## src/rtl/uart_pkg.sv

```systemverilog
// Shared UART types and constants for the TX engine and the RX engine.
package uart_pkg;

    localparam int unsigned UART_MIN_DATA_BITS = 5;
    localparam logic        UART_START_BIT     = 1'b0;
    localparam logic        UART_STOP_BIT      = 1'b1;

    typedef enum logic [2:0] {
        PAR_NONE  = 3'd0,
        PAR_EVEN  = 3'd1,
        PAR_ODD   = 3'd2,
        PAR_MARK  = 3'd3,
        PAR_SPACE = 3'd4
    } uart_parity_e;

    typedef enum logic [1:0] {
        STOP_1     = 2'd0,
        STOP_1P5   = 2'd1,
        STOP_2     = 2'd2,
        STOP_2_ALT = 2'd3
    } uart_stop_e;

    typedef enum logic [2:0] {
        ST_IDLE       = 3'd0,
        ST_START      = 3'd1,
        ST_DATA       = 3'd2,
        ST_PARITY     = 3'd3,
        ST_STOP       = 3'd4,
        ST_BREAK      = 3'd5,
        ST_BREAK_MARK = 3'd6
    } uart_tx_state_e;

    // Per-frame format captured at the handshake.
    typedef struct packed {
        logic [3:0]   data_bits;
        uart_parity_e parity;
        logic         par_bit;
        uart_stop_e   stop;
    } uart_frame_t;

endpackage

```

## src/rtl/uart_bit_timer.sv

```systemverilog
// Bit-period down-counter: loaded with (bit length - 1), done while the count is 0.
module uart_bit_timer #(
    parameter int unsigned W = 32
) (
    input  logic         clk,
    input  logic         rst_n,
    input  logic         load,
    input  logic [W-1:0] value,
    input  logic         en,
    output logic         done
);

    logic [W-1:0] cnt_q;

    // Saturates at zero; a load always wins.
    always_ff @(posedge clk or negedge rst_n) begin
        if (!rst_n) begin
            cnt_q <= '0;
        end else if (load) begin
            cnt_q <= value;
        end else if (en && (cnt_q != '0)) begin
            cnt_q <= cnt_q - W'(1);
        end
    end

    assign done = (cnt_q == '0);

endmodule

```

## src/rtl/uart_tx_engine.sv

```systemverilog
// Self-timed UART transmitter: frame capture, shifter, bit timer and sequencing FSM.
module uart_tx_engine
    import uart_pkg::*;
#(
    parameter int unsigned MAX_DATA_BITS = 9,
    parameter int unsigned BAUD_CNT_W    = 32,
    parameter bit          MSB_FIRST     = 1'b0
) (
    input  logic                     clk,
    input  logic                     rst_n,
    input  logic [BAUD_CNT_W-1:0]    baud_div,
    input  logic [3:0]               cfg_data_bits,
    input  logic [2:0]               cfg_parity,
    input  logic [1:0]               cfg_stop,
    input  logic                     cfg_break,
    input  logic                     tx_valid,
    input  logic [MAX_DATA_BITS-1:0] tx_data,
    output logic                     tx_ready,
    output logic                     tx,
    output logic                     tx_busy,
    output logic                     tx_done,
    output logic                     cfg_err
);

    localparam int unsigned DW = MAX_DATA_BITS;
    localparam int unsigned BW = BAUD_CNT_W;

    uart_tx_state_e  state_q, state_d;
    uart_frame_t     frame_q, frame_d;
    logic [DW-1:0]   shift_q, shift_d;
    logic [3:0]      bit_cnt_q, bit_cnt_d;
    logic            stop_last_q, stop_last_d;
    logic [BW-1:0]   baud_q, baud_d;
    logic            tx_q, tx_d;
    logic            busy_q;
    logic            run_q;

    logic            tmr_load, tmr_done;
    logic [BW-1:0]   tmr_value;
    logic [BW-1:0]   full_m1_live, full_m1_q, half_m1_q, half_q;
    logic [DW-1:0]   data_masked;
    logic            par_calc;
    logic            cfg_err_raw;
    logic            xfer;

    uart_bit_timer #(.W(BW)) u_timer (
        .clk   (clk),
        .rst_n (rst_n),
        .load  (tmr_load),
        .value (tmr_value),
        .en    (state_q != ST_IDLE),
        .done  (tmr_done)
    );

    // Bit lengths minus one; a divisor of 0 behaves as 1, the half bit is at least 1 cycle.
    assign half_q       = baud_q >> 1;
    assign full_m1_live = (baud_div == '0) ? '0 : baud_div - BW'(1);
    assign full_m1_q    = (baud_q == '0) ? '0 : baud_q - BW'(1);
    assign half_m1_q    = (half_q == '0) ? '0 : half_q - BW'(1);

    assign cfg_err_raw = (cfg_data_bits < 4'(UART_MIN_DATA_BITS)) ||
                         (cfg_data_bits > 4'(MAX_DATA_BITS)) ||
                         (cfg_parity > 3'd4);

    assign tx_done  = (state_q == ST_STOP) && tmr_done && stop_last_q;
    assign tx_ready = run_q && ((state_q == ST_IDLE) || tx_done) && !cfg_break && !cfg_err_raw;
    assign cfg_err  = run_q && cfg_err_raw;
    assign xfer     = tx_valid && tx_ready;
    assign tx       = tx_q;
    assign tx_busy  = busy_q;

    // Parity over the live payload, only the configured number of bits.
    always_comb begin
        data_masked = '0;
        par_calc    = 1'b0;
        for (int i = 0; i < int'(DW); i++) begin
            if (4'(i) < cfg_data_bits) data_masked[i] = tx_data[i];
        end
        case (uart_parity_e'(cfg_parity))
            PAR_EVEN: par_calc = ^data_masked;
            PAR_ODD:  par_calc = ~(^data_masked);
            PAR_MARK: par_calc = 1'b1;
            default:  par_calc = 1'b0;
        endcase
    end

    // Next-state, frame capture, timer control and next line level.
    always_comb begin
        state_d     = state_q;
        frame_d     = frame_q;
        shift_d     = shift_q;
        bit_cnt_d   = bit_cnt_q;
        stop_last_d = stop_last_q;
        baud_d      = baud_q;
        tmr_load    = 1'b0;
        tmr_value   = full_m1_q;
        tx_d        = UART_STOP_BIT;

        if (xfer) begin
            frame_d.data_bits = cfg_data_bits;
            frame_d.parity    = uart_parity_e'(cfg_parity);
            frame_d.par_bit   = par_calc;
            frame_d.stop      = uart_stop_e'(cfg_stop);
            baud_d            = baud_div;
            shift_d           = MSB_FIRST ? DW'(tx_data << (4'(DW) - cfg_data_bits)) : tx_data;
        end

        case (state_q)
            ST_IDLE: begin
                if (run_q && cfg_break) begin
                    state_d = ST_BREAK;
                end else if (xfer) begin
                    state_d   = ST_START;
                    tmr_load  = 1'b1;
                    tmr_value = full_m1_live;
                end
            end
            ST_START: begin
                if (tmr_done) begin
                    state_d   = ST_DATA;
                    tmr_load  = 1'b1;
                    bit_cnt_d = '0;
                end
            end
            ST_DATA: begin
                if (tmr_done) begin
                    tmr_load = 1'b1;
                    if (bit_cnt_q == frame_q.data_bits - 4'd1) begin
                        if (frame_q.parity != PAR_NONE) begin
                            state_d = ST_PARITY;
                        end else begin
                            state_d     = ST_STOP;
                            stop_last_d = (frame_q.stop == STOP_1);
                        end
                    end else begin
                        bit_cnt_d = bit_cnt_q + 4'd1;
                        shift_d   = MSB_FIRST ? (shift_q << 1) : (shift_q >> 1);
                    end
                end
            end
            ST_PARITY: begin
                if (tmr_done) begin
                    state_d     = ST_STOP;
                    tmr_load    = 1'b1;
                    stop_last_d = (frame_q.stop == STOP_1);
                end
            end
            ST_STOP: begin
                if (tmr_done) begin
                    if (stop_last_q) begin
                        if (xfer) begin
                            state_d   = ST_START;
                            tmr_load  = 1'b1;
                            tmr_value = full_m1_live;
                        end else begin
                            state_d = ST_IDLE;
                        end
                    end else begin
                        // Second stop segment: half bit for 1.5, full bit for 2.
                        stop_last_d = 1'b1;
                        tmr_load    = 1'b1;
                        tmr_value   = (frame_q.stop == STOP_1P5) ? half_m1_q : full_m1_q;
                    end
                end
            end
            ST_BREAK: begin
                if (!cfg_break) begin
                    state_d   = ST_BREAK_MARK;
                    tmr_load  = 1'b1;
                    tmr_value = full_m1_live;
                end
            end
            ST_BREAK_MARK: begin
                if (tmr_done) state_d = ST_IDLE;
            end
            default: state_d = ST_IDLE;
        endcase

        case (state_d)
            ST_START:  tx_d = UART_START_BIT;
            ST_DATA:   tx_d = MSB_FIRST ? shift_d[DW-1] : shift_d[0];
            ST_PARITY: tx_d = frame_d.par_bit;
            ST_BREAK:  tx_d = 1'b0;
            default:   tx_d = UART_STOP_BIT;
        endcase
    end

    always_ff @(posedge clk or negedge rst_n) begin
        if (!rst_n) begin
            state_q     <= ST_IDLE;
            frame_q     <= '{data_bits: 4'd0, parity: PAR_NONE, par_bit: 1'b0, stop: STOP_1};
            shift_q     <= '0;
            bit_cnt_q   <= '0;
            stop_last_q <= 1'b0;
            baud_q      <= '0;
            tx_q        <= 1'b1;
            busy_q      <= 1'b0;
            run_q       <= 1'b0;
        end else begin
            state_q     <= state_d;
            frame_q     <= frame_d;
            shift_q     <= shift_d;
            bit_cnt_q   <= bit_cnt_d;
            stop_last_q <= stop_last_d;
            baud_q      <= baud_d;
            tx_q        <= tx_d;
            busy_q      <= (state_d != ST_IDLE);
            run_q       <= 1'b1;
        end
    end

endmodule

```

## config.mk

```make
export PLATFORM = asap7
export DESIGN_NAME = uart_tx_engine
export DESIGN_NICKNAME = d
export VERILOG_FILES = /design/src/rtl/uart_pkg.sv /design/src/rtl/uart_bit_timer.sv /design/src/rtl/uart_tx_engine.sv
export SDC_FILE = /design/constraint.sdc
export NUM_CORES = 1
export LEC_CHECK = 0
export BUFFER_PORTS_ARGS = -buffer_cell BUFx2_ASAP7_75t_R
export CAP_MARGIN = 10
export CORE_AREA = 2.5 2.5 16.2 19.1
export CORNER = TC
export DETAILED_ROUTE_END_ITERATION = 6
export DIE_AREA = 0 0 18.7 21.6
export HOLD_SLACK_MARGIN = 3.0
export PLACE_DENSITY = 0.81
export SLEW_MARGIN = 20
export SYNTH_ARGS = -nofsm -noshare
export SYNTH_HDL_FRONTEND = slang
export SYNTH_HIERARCHICAL = 1
export SYNTH_MINIMUM_KEEP_SIZE = 0
export SYNTH_SLANG_ARGS = --single-unit
```

## constraint.sdc

```tcl
# times in ps, capacitances in fF
create_clock -name clk -period 616 [get_ports clk]
set_clock_uncertainty 15 [all_clocks]
set_input_delay 61.6 -clock clk [delete_from_list [all_inputs] [get_ports clk]]
set_output_delay 61.6 -clock clk [all_outputs]
set_load 2 [all_outputs]
```

## Yosys cells after proc, flatten, opt, wreduce, memory -nomap -nowiden

Index checks and enable logic that the tools add are counted.

- Add/subtract/negate cells: 6
- Magnitude comparators: 12
- Reduce and logical (&&, ||, !) cells: 32
- Muxes and demuxes: 58
- Eq/ne operators: 22
- Bitwise logic cells: 1

Operators with widths:

| kind | count |
|---|---|
| 32-bit two-way mux | 11 |
| 32-bit zero test | 4 |
| 32-bit case mux with 3 select lines | 1 |
| 32-bit by 1-bit subtractor with 32-bit output (second input constant) | 3 |
| 3-bit two-way mux | 12 |
| 9-bit two-way mux | 4 |
| 32-bit nonzero test | 1 |
| 31-bit by 1-bit subtractor with 32-bit output (second input constant) | 1 |
| 1-bit two-way mux | 21 |
| 3-bit case mux with 7 select lines | 1 |
| 3-bit by 2-bit equality test with 1-bit output (second input constant) | 6 |
| 3-bit by 4-bit < comparator with 1-bit output (first input constant) | 4 |
| 2-bit != test (second input constant) | 7 |
| 3-bit equality test (second input constant) | 4 |
| 4-bit two-way mux | 3 |
| 3-bit nonzero test | 4 |
| 3-bit by 1-bit equality test with 1-bit output (second input constant) | 3 |
| 1-bit logical AND | 9 |
| 1-bit case mux with 3 select lines | 3 |
| 9-bit XOR reduction | 1 |
| 1-bit by 4-bit < comparator with 1-bit output (first input constant) | 2 |
| 2-bit by 4-bit < comparator with 1-bit output (first input constant) | 2 |
| 4-bit case mux with 2 select lines | 1 |
| 6-bit AND reduction | 1 |
| other kinds (18) | 22 |

- Output and inout port bits: 5
- Word-level logic and storage cells: 144
- Flip-flop bits (word level): 94

## Depth between registers and ports, before layout

Gate-level depths: netlist of run 1.

- Word-level depth: 15
- Mapped depth: 17

## Hierarchy

Netlist of run 1, hierarchy kept.

Modules (own cells, without submodules):

| module | instances | cells each | area an instance (sq um) |
|---|---|---|---|
| uart_tx_engine | 1 | 673 | 85.818 |
| uart_bit_timer | 1 | 252 | 35.692 |

## Worst setup path before layout of run 1

OpenSTA, ideal clock, no wires.

- Kind: reg-to-reg
- Start point: register u_timer.cnt_q[2]
- End point: register u_timer.cnt_q[21]
- Setup time: 8.6 ps
- Path slack: 36.4 ps
- Buffers on the path: 3
- Stages on the path, launching flop included: 18
- Required time: 592.4 ps
- Data arrival time: 556.0 ps
- Clock period less this slack: 579.6 ps
- Path through: DFFASRHQNx1 > AND5x2 > AND3x1 > BUFx6f > NAND3x1 > INVx1 > INVx1 > OA21x2 > OR4x1 > BUFx2 > NAND2x1 > AO221x1 > INVx1 > NAND2x1 > AO31x2 > BUFx6f > NOR3x1 > AO221x2

- Word-level cells in the longest chain between the ends: 13

RTL lines:

| item | line | source |
|---|---|---|
| from (decl) | uart_bit_timer.sv:13 | `logic [W-1:0] cnt_q;` |
| from (signal assigned) | uart_bit_timer.sv:20 | `cnt_q <= value;` |
| from (signal assigned) | uart_bit_timer.sv:22 | `cnt_q <= cnt_q - W'(1);` |
| 32-bit zero test * | uart_bit_timer.sv:26 | `assign done = (cnt_q == '0);` |
| net tmr_done | uart_tx_engine.sv:38 | `logic tmr_load, tmr_done;` |
| 1-bit logical AND (2 in a row) | uart_tx_engine.sv:65 | `assign tx_done = (state_q == ST_STOP) && tmr_done && stop_last_q;` |
| 1-bit logical OR | uart_tx_engine.sv:66 | `assign tx_ready = run_q && ((state_q == ST_IDLE) \|\| tx_done) && !cfg_break && !cfg_err_raw;` |
| 1-bit logical AND (3 in a row) | uart_tx_engine.sv:66 |  |
| 1-bit logical AND | uart_tx_engine.sv:68 | `assign xfer = tx_valid && tx_ready;` |
| 1-bit two-way mux | uart_tx_engine.sv:112, uart_tx_engine.sv:151 |  |
| 1-bit two-way mux | uart_tx_engine.sv:150 | `if (stop_last_q) begin` |
| 1-bit two-way mux | uart_tx_engine.sv:149 | `if (tmr_done) begin` |
| 1-bit case mux with 4 select lines * | uart_tx_engine.sv:108 | `case (state_q)` |
| net tmr_load | uart_tx_engine.sv:38 |  |
| 32-bit two-way mux / 2-bit nonzero test (equally long branches) | - |  |

The timed path passes the listed nets; every way through them passes the cells marked *. The select of a mux whose other input is x is not followed.
A chain may end at the register's enable or synchronous reset.

## Worst setup path after layout of run 1

- Start point: register u_timer.cnt_q[16]
- End point: register u_timer.cnt_q[18]

The elaborated chain is that of the path after synthesis.

==> out/results.ini, run 1 <==
[status]
status=finished, final reports clean

[clocking]
cts_root_buf=BUFx4
insertion_delay_ps=70
cts_buffers=9
cts_sinks=94
clk_pin_slew_ps=32
h-tree-depth=3
cts_tree=built
clockBufferDepth=2

[pwr]
swShare=0.362
powerDensity_nw_per_um2=3010
power.leakage_uw=0.116
switchingPower_uw=148
power_frac_clock=0.272
ir_drop_mv=1.53
p_int_uw=259
share_seq_of_total_power=0.418
combPwrFrac=0.310

[drt]
totalWireLength_um=2920
ant_nets=0
vias_per_cell=8.10
wire_per_inst_um=2.41
drt_iter0_markers=373
drc=0
dr.pass1.iters=4
vias=9805

[timing]
period_minus_slack_ps=605
fin_crit_sh=0.983
final_max_slew_viol_count=0
slew_headroom=0.383
fmax_mhz=1650
finalWorstSetupSlack_ps=10.7
worst_slew_pin_slew_ps=198
setup_viol_count_final=0
hold_violations=0

[global_route]
gr-total-overflow=0
track_usage=0.0857
grt_max_degree=61
grt_pass1_vias=8719
grt_pass1_wl_um=4530

[worst_setup_path]
timing.rr.start=u_timer/cnt_q[16]$_DFFE_PN0P_
r2r_cells=15
crit_fanout=10
slowest_delay_ps=73
end_kind=flop
slowest_stage=DFFASRHQNx1
start_kind=flop
path_cells=AND5x2 > AND4x2 > NAND3x1 > INVx1 > INVx2 > OA21x2 > OR4x2 > NAND2x1 > AO221x1 > INVx1 > NAND2x1 > AO31x2 > BUFx6f > OR3x1 > OA211x2
critical_path_required_ps=651
r2r_end=u_timer/cnt_q[18]$_DFFE_PN0P_
arrival_ps=640
crit_type=flop to flop
r2r_setup_slack_ps=11

[synthesis]
synth.distinct_cells=45
synthArstFlopShare=1.00
synth_cells=925
netlist_area_um2=122
synth_flop_cell=DFFASRHQNx1
syn_avg_cell_area_um2=0.131
yosysSeqAreaShare=0.293
ys_seq_elements=94
synth_warnings=33

[worst_hold_path]
hp-class=input pin to async pin

[cells_and_area]
final-instance-count-excl-fill=1210
stdcell_area_um2=135
final_layout_size_suffix_gt1_frac=0.340
syn_to_final_growth_pct=11.3
fillCellCount=1162
diodes=0
num-nets-final=1139

[floorplanning]
start_util=0.549
core_um2=221
die-height_um=21.6
io_pins=59
die_area_um2=404
fp.dieW_um=18.7
row_count=60

[placement]
place_hpwl_um=2230
place_ws_ps=-16.3
gp_congestion=0.656
place_inst=1162
numPortBuffers=58
dpl_cell_area_um2=131

[flow_run]
drv_cap=0

-- what timing repair did --
item / in CTS / in global routing
gates cloned: 0 / 0
hold endpoints to repair: 40 / 5
setup endpoints to repair: 13 / 19
setup buffers: 3 / 3
pin swaps: 0 / 0
resized for setup: 0 / 2
hold buffers: 21 / 5
-- worst max-delay path: cells and delay by family (launching register included) --
kind            cells  cell delay, ps
simple gates        7             253
compound gates      4             134
buf+inv             4             102
flops               1              73
-- stage by stage --
step,utilization,hold WS (ps),total power [uW],TNS (ps)
floorplan,-,19.9,270,0
global placement,0.592,48.0,294,-5.40
detailed placement,0.592,47.7,296,-25.3
CTS,0.608,3.02,405,0
global route,0.611,3.61,420,-0.636
finish,0.611,2.60,407,0
-- per-layer routing --
layer  GRT usage  wire length (um)  vias up
M1             -                 -     3633
M2         0.181               940     5368
M3         0.186              1520      714
M4        0.0234               342       90
M5        0.0229               114        0
M6             0                 0        0
M7             0                 0        -
-- cell usage after synthesis, drive strengths merged (4+ instances only) --
cell type  count  area share
OA211         17       0.016
AO222         12       0.017
AO31           7       0.013
DFFASRHQN     94        0.29
INV           78       0.028
XOR2          15       0.020
AND4          30       0.025
AOI221         4      0.0067
AOI21         16       0.015
AO22          11       0.012
BUF           54       0.035
OA21          38       0.032
NAND2         38       0.028
NAND3          9       0.012
AO21          71       0.051
OA221          6       0.012
OR3           44       0.032
OAI21         31       0.030
AND2          74       0.053
XNOR2         50       0.066
AND5          23       0.025
AND3          52       0.037
AO221         35       0.042
OR5            6      0.0058
NOR2          49       0.036
AO32          13       0.012
AOI211         4      0.0058
OR4           22       0.018
OR2           14       0.011
-- flip-flops by register name, indices dropped and copies added, names as in the netlist --
name / cells
stop_last_q: 1
state_q: 3
bit_cnt_q: 4
tx_busy: 1
tx: 1
frame_q: 10
run_q: 1
shift_q: 9
baud_q: 32
u_timer/cnt_q: 32
-- worst max path at each step --
stage          slack (ps)                             to                          start
2_1_floorplan          36  u_timer/cnt_q[21]$_DFFE_PN0P_   u_timer/cnt_q[2]$_DFFE_PN0P_
3_3_place_gp           -5   u_timer/cnt_q[8]$_DFFE_PN0P_  u_timer/cnt_q[19]$_DFFE_PN0P_
3_5_place_dp          -16   u_timer/cnt_q[8]$_DFFE_PN0P_  u_timer/cnt_q[19]$_DFFE_PN0P_
4_1_cts                 2  u_timer/cnt_q[18]$_DFFE_PN0P_  u_timer/cnt_q[20]$_DFFE_PN0P_
5_1_grt              -0.6  u_timer/cnt_q[18]$_DFFE_PN0P_  u_timer/cnt_q[20]$_DFFE_PN0P_
6_report               11  u_timer/cnt_q[18]$_DFFE_PN0P_  u_timer/cnt_q[16]$_DFFE_PN0P_
-- cell type report --
type / instances / area [um^2] / share of cell area
well taps: 120 / 3.50 / 0.0259
flip-flops and latches: 94 / 35.6 / 0.263
clock buffers: 11 / 1.30 / 0.00959
inverters: 78 / 3.43 / 0.0253
multi-input cells: 697 / 78.1 / 0.578
tie cells: 95 / 4.16 / 0.0307
repair buffers: 110 / 8.59 / 0.0635
clock inverters: 5 / 0.496 / 0.00367
-- power groups by stage --
| stage | registers [uW] | clock network (uW) | logic, uW |
|---|---|---|---|
| floorplan | 171 | 0 | 99.1 |
| global placement | 174 | 0 | 120 |
| detailed placement | 175 | 0 | 121 |
| CTS | 170 | 111 | 124 |
| global route | 172 | 117 | 132 |
| finish | 170 | 111 | 126 |
-- cells in the final DEF (no fill, tap or decap), types with 24 or more instances in the layout --
master       instances
TIEHIx1             95
DFFASRHQNx1         94
BUFx2               83
INVx1               77
AND2x2              74
AO21x1              71
AND3x1              52
XNOR2x2             49
NOR2x1              48
OR3x1               43
OA21x2              38
NAND2x1             37
AO221x1             33
OAI21x1             31
AND4x1              29
BUFx3               24
-- kinds of logic (layout without fill, tap and decap cells) --
| logic type | count (synthesis) | in the layout | synth area share |
|---|---|---|---|
| other | 2 | 95 | 0.000720 |
| buffers and inverters | 132 | 204 | 0.0630 |
| flip-flops | 94 | 94 | 0.293 |
| AO/OA/AOI/OAI | 269 | 269 | 0.271 |
| AND/OR/NAND/NOR | 363 | 363 | 0.286 |
| XOR/XNOR | 65 | 65 | 0.0859 |
(Power assumes the default switching activity.)
==> inputs of run 2 (changes only) <==
--- a/config.mk
+++ b/config.mk
@@ -12,7 +12,8 @@
 export DETAILED_ROUTE_END_ITERATION = 6
 export DIE_AREA = 0 0 18.7 21.6
 export HOLD_SLACK_MARGIN = 3.0
-export PLACE_DENSITY = 0.81
+export PLACE_DENSITY_LB_ADDON = 0.12
+export SKIP_CTS_REPAIR_TIMING = 1
 export SLEW_MARGIN = 20
 export SYNTH_ARGS = -nofsm -noshare
 export SYNTH_HDL_FRONTEND = slang
==> run 2 against run 1 <==
  * Die area is the same
  * Via count grew 0.59%
  * Setup slack gained 13 ps
  * Sequential share of layout area is essentially flat
  * Critical path depth grew 1
  * Total power shrank 1.2%
  * Sequential power is essentially flat
  * Non-clock buffer count shrank 2
==> out/results.ini, run 2 (synthesis gave the netlist of run 1 again) <==
[worst_setup_path]
crit_buf_inv=5  ; +1
critical_path_required_ps=666  ; +15 ps
crit_type=flop to flop
start_kind=flop
slowest_delay_ps=72  ; about the same
end_kind=flop
path_cells=AND5x2 > AND4x2 > NAND3x1 > INVx2 > INVx1 > OA21x2 > OR4x2 > NAND2x1 > AO221x1 > INVx1 > NAND2x1 > AO31x2 > BUFx6f > BUFx3 > AOI21x1 > AO221x1
path_delay_family=simple AND/OR/NAND/NOR gates
arrival_ps=643  ; +3 ps
crit_fanout=9  ; -1
slowest_stage=DFFASRHQNx1

[pwr]
power.leakage_uw=0.116  ; about the same
ir_drop_mv=1.33  ; -13%
powerDensity_nw_per_um2=2980  ; -1.1%

[timing]
finalWorstSetupSlack_ps=23.4  ; +12.7 ps
period_minus_slack_ps=593  ; -12.7 ps
slew_headroom=0.357  ; -0.0258
final_max_slew_viol_count=0  ; unchanged
fin_crit_sh=0.962  ; -0.0207
fmax_mhz=1690  ; +2.1%
rsz0062_at_grt=no
hold_slack_ps=6.84  ; +4.24 ps
worst_slew_pin_slew_ps=206  ; +8.25 ps
hold_violations=0  ; unchanged
setup_viol_count_final=0  ; unchanged

[floorplanning]
die_area_um2=404  ; unchanged
io_pins=59  ; unchanged
die-height_um=21.6  ; unchanged
start_util=0.549  ; unchanged
fp.dieW_um=18.7  ; unchanged
row_count=60  ; unchanged
core_um2=221  ; unchanged

[drt]
vias=9863  ; +0.59%
wl_m3_um=1590  ; +4.1%
ant_nets=0  ; unchanged
drt_iter0_markers=311  ; -17%
totalWireLength_um=2990  ; +2.2%
drc=0  ; unchanged
wire_per_inst_um=2.47  ; +2.4%
dr.pass1.iters=6  ; +2
wl_m2_um=997  ; +6.1%
top_layer=M5
wl_m4_um=298  ; -13%
vias_per_cell=8.16  ; +0.76%

[global_route]
grt_pass1_vias=8463  ; -2.9%
grt_pass1_wl_um=4500  ; -0.68%
track_usage=0.0861  ; +0.000420
grt_max_degree=66  ; +8.2%
gr-total-overflow=0  ; unchanged

[placement]
gp_congestion=0.632  ; -3.7%
place_ws_ps=-13.7  ; +2.59 ps
place_hpwl_um=2270  ; +1.7%
place_inst=1161  ; -0.086%
numPortBuffers=58  ; unchanged

[clocking]
cts_root_buf=BUFx4
cts_tree=built
cts_buffers=9  ; unchanged
clockBufferDepth=2  ; unchanged
insertion_delay_ps=68  ; -2 ps
clk_pin_slew_ps=28  ; -4 ps
cts_sinks=94  ; unchanged
h-tree-depth=3  ; unchanged

[cells_and_area]
final_cell_mix=TIEHIx1 (95), DFFASRHQNx1 (94), BUFx2 (82), INVx1 (77), AND2x2 (74)
final-instance-count-excl-fill=1208  ; -0.17%
final_layout_size_suffix_gt1_frac=0.339  ; -0.00121
top_regs=baud_q (32), u_timer/cnt_q (32), frame_q (10)
fillCellCount=1243  ; +7.0%
syn_to_final_growth_pct=11.2
multi_input_area_um2=78.1  ; unchanged
layout_commonest_cell=TIEHIx1
regArea_um2=35.6  ; unchanged
num-nets-final=1137  ; -0.18%
fin_util=0.610  ; -0.000790
diodes=0  ; unchanged

[flow_run]
drv_cap=0  ; unchanged

[worst_hold_path]
hp-class=input pin to flop

[status]
status=finished, final reports clean

[run 2: cell types whose count changed in the layout (fill, tap and decap cells not counted), moves of 2 or more]
| cell | previous run | this run |
|---|---|---|
| BUFx3 | 24 | 21 |
| BUFx6f | 3 | 5 |
| INVx3 | 1 | 3 |
| INVx6 | 2 | 0 |
[run 2: power by group]
part | internal (uW) | total (uW) | switching [uW]
Sequential | 151 | 171 | 19.6
Combinational | 64.9 | 126 | 61.3
Clock | 40.8 | 105 | 64.4
Total | 257 | 402 | 145
[run 2: layout make-up]
class / count / area share
clock buffers: 11 / 0.00939
clock inverters: 5 / 0.00291
inverters: 78 / 0.0254
multi-input cells: 697 / 0.579
flip-flops and latches: 94 / 0.264
well taps: 120 / 0.0259
tie cells: 95 / 0.0308
repair buffers: 108 / 0.0633
[run 2: per-layer routing]
| metal | vias up | global-route usage |
|---|---|---|
| M6 | 0 | 0 |
| M4 | 86 | 0.0234 |
| M1 | 3628 | - |
| M5 | 0 | 0.0232 |
| M2 | 5523 | 0.177 |
| M3 | 626 | 0.191 |
| M7 | - | 0 |
[run 2: final timing paths]
kind                                                     from                            end  slack [ps]  cells after the start
worst max-delay path            u_timer/cnt_q[17]$_DFFE_PN0P_  u_timer/cnt_q[27]$_DFFE_PN0P_          23                     16
worst min-delay path                             baud_div[18]         baud_q[18]$_DFFE_PN0P_           7                      2
worst max register to register  u_timer/cnt_q[17]$_DFFE_PN0P_  u_timer/cnt_q[27]$_DFFE_PN0P_          23                     16
worst min register to register   u_timer/cnt_q[4]$_DFFE_PN0P_   u_timer/cnt_q[4]$_DFFE_PN0P_          48                      1
max in group asynchronous                               rst_n         baud_q[15]$_DFFE_PN0P_         435                      2
min in group asynchronous                               rst_n   u_timer/cnt_q[4]$_DFFE_PN0P_          11                      1
[run 2: stage by stage]
stage	setup TNS [ps]	total power (uW)	area (um^2)
floorplan	0	270	126
global placement	-7.82	296	131
detailed placement	-16.1	297	131
CTS	-39.7	399	133
global route	0	415	135
finish	0	402	135
[run 2: worst reg2reg max path: stages, from the launching register on]
cell and delay, ps:
DFFASRHQNx1 72, AND5x2 56, AND4x2 55, NAND3x1 25, INVx2 23, INVx1 26
OA21x2 31, OR4x2 59, NAND2x1 28, AO221x1 39, INVx1 18, NAND2x1 18
AO31x2 38, BUFx6f 26, BUFx3 24, AOI21x1 7, AO221x1 31
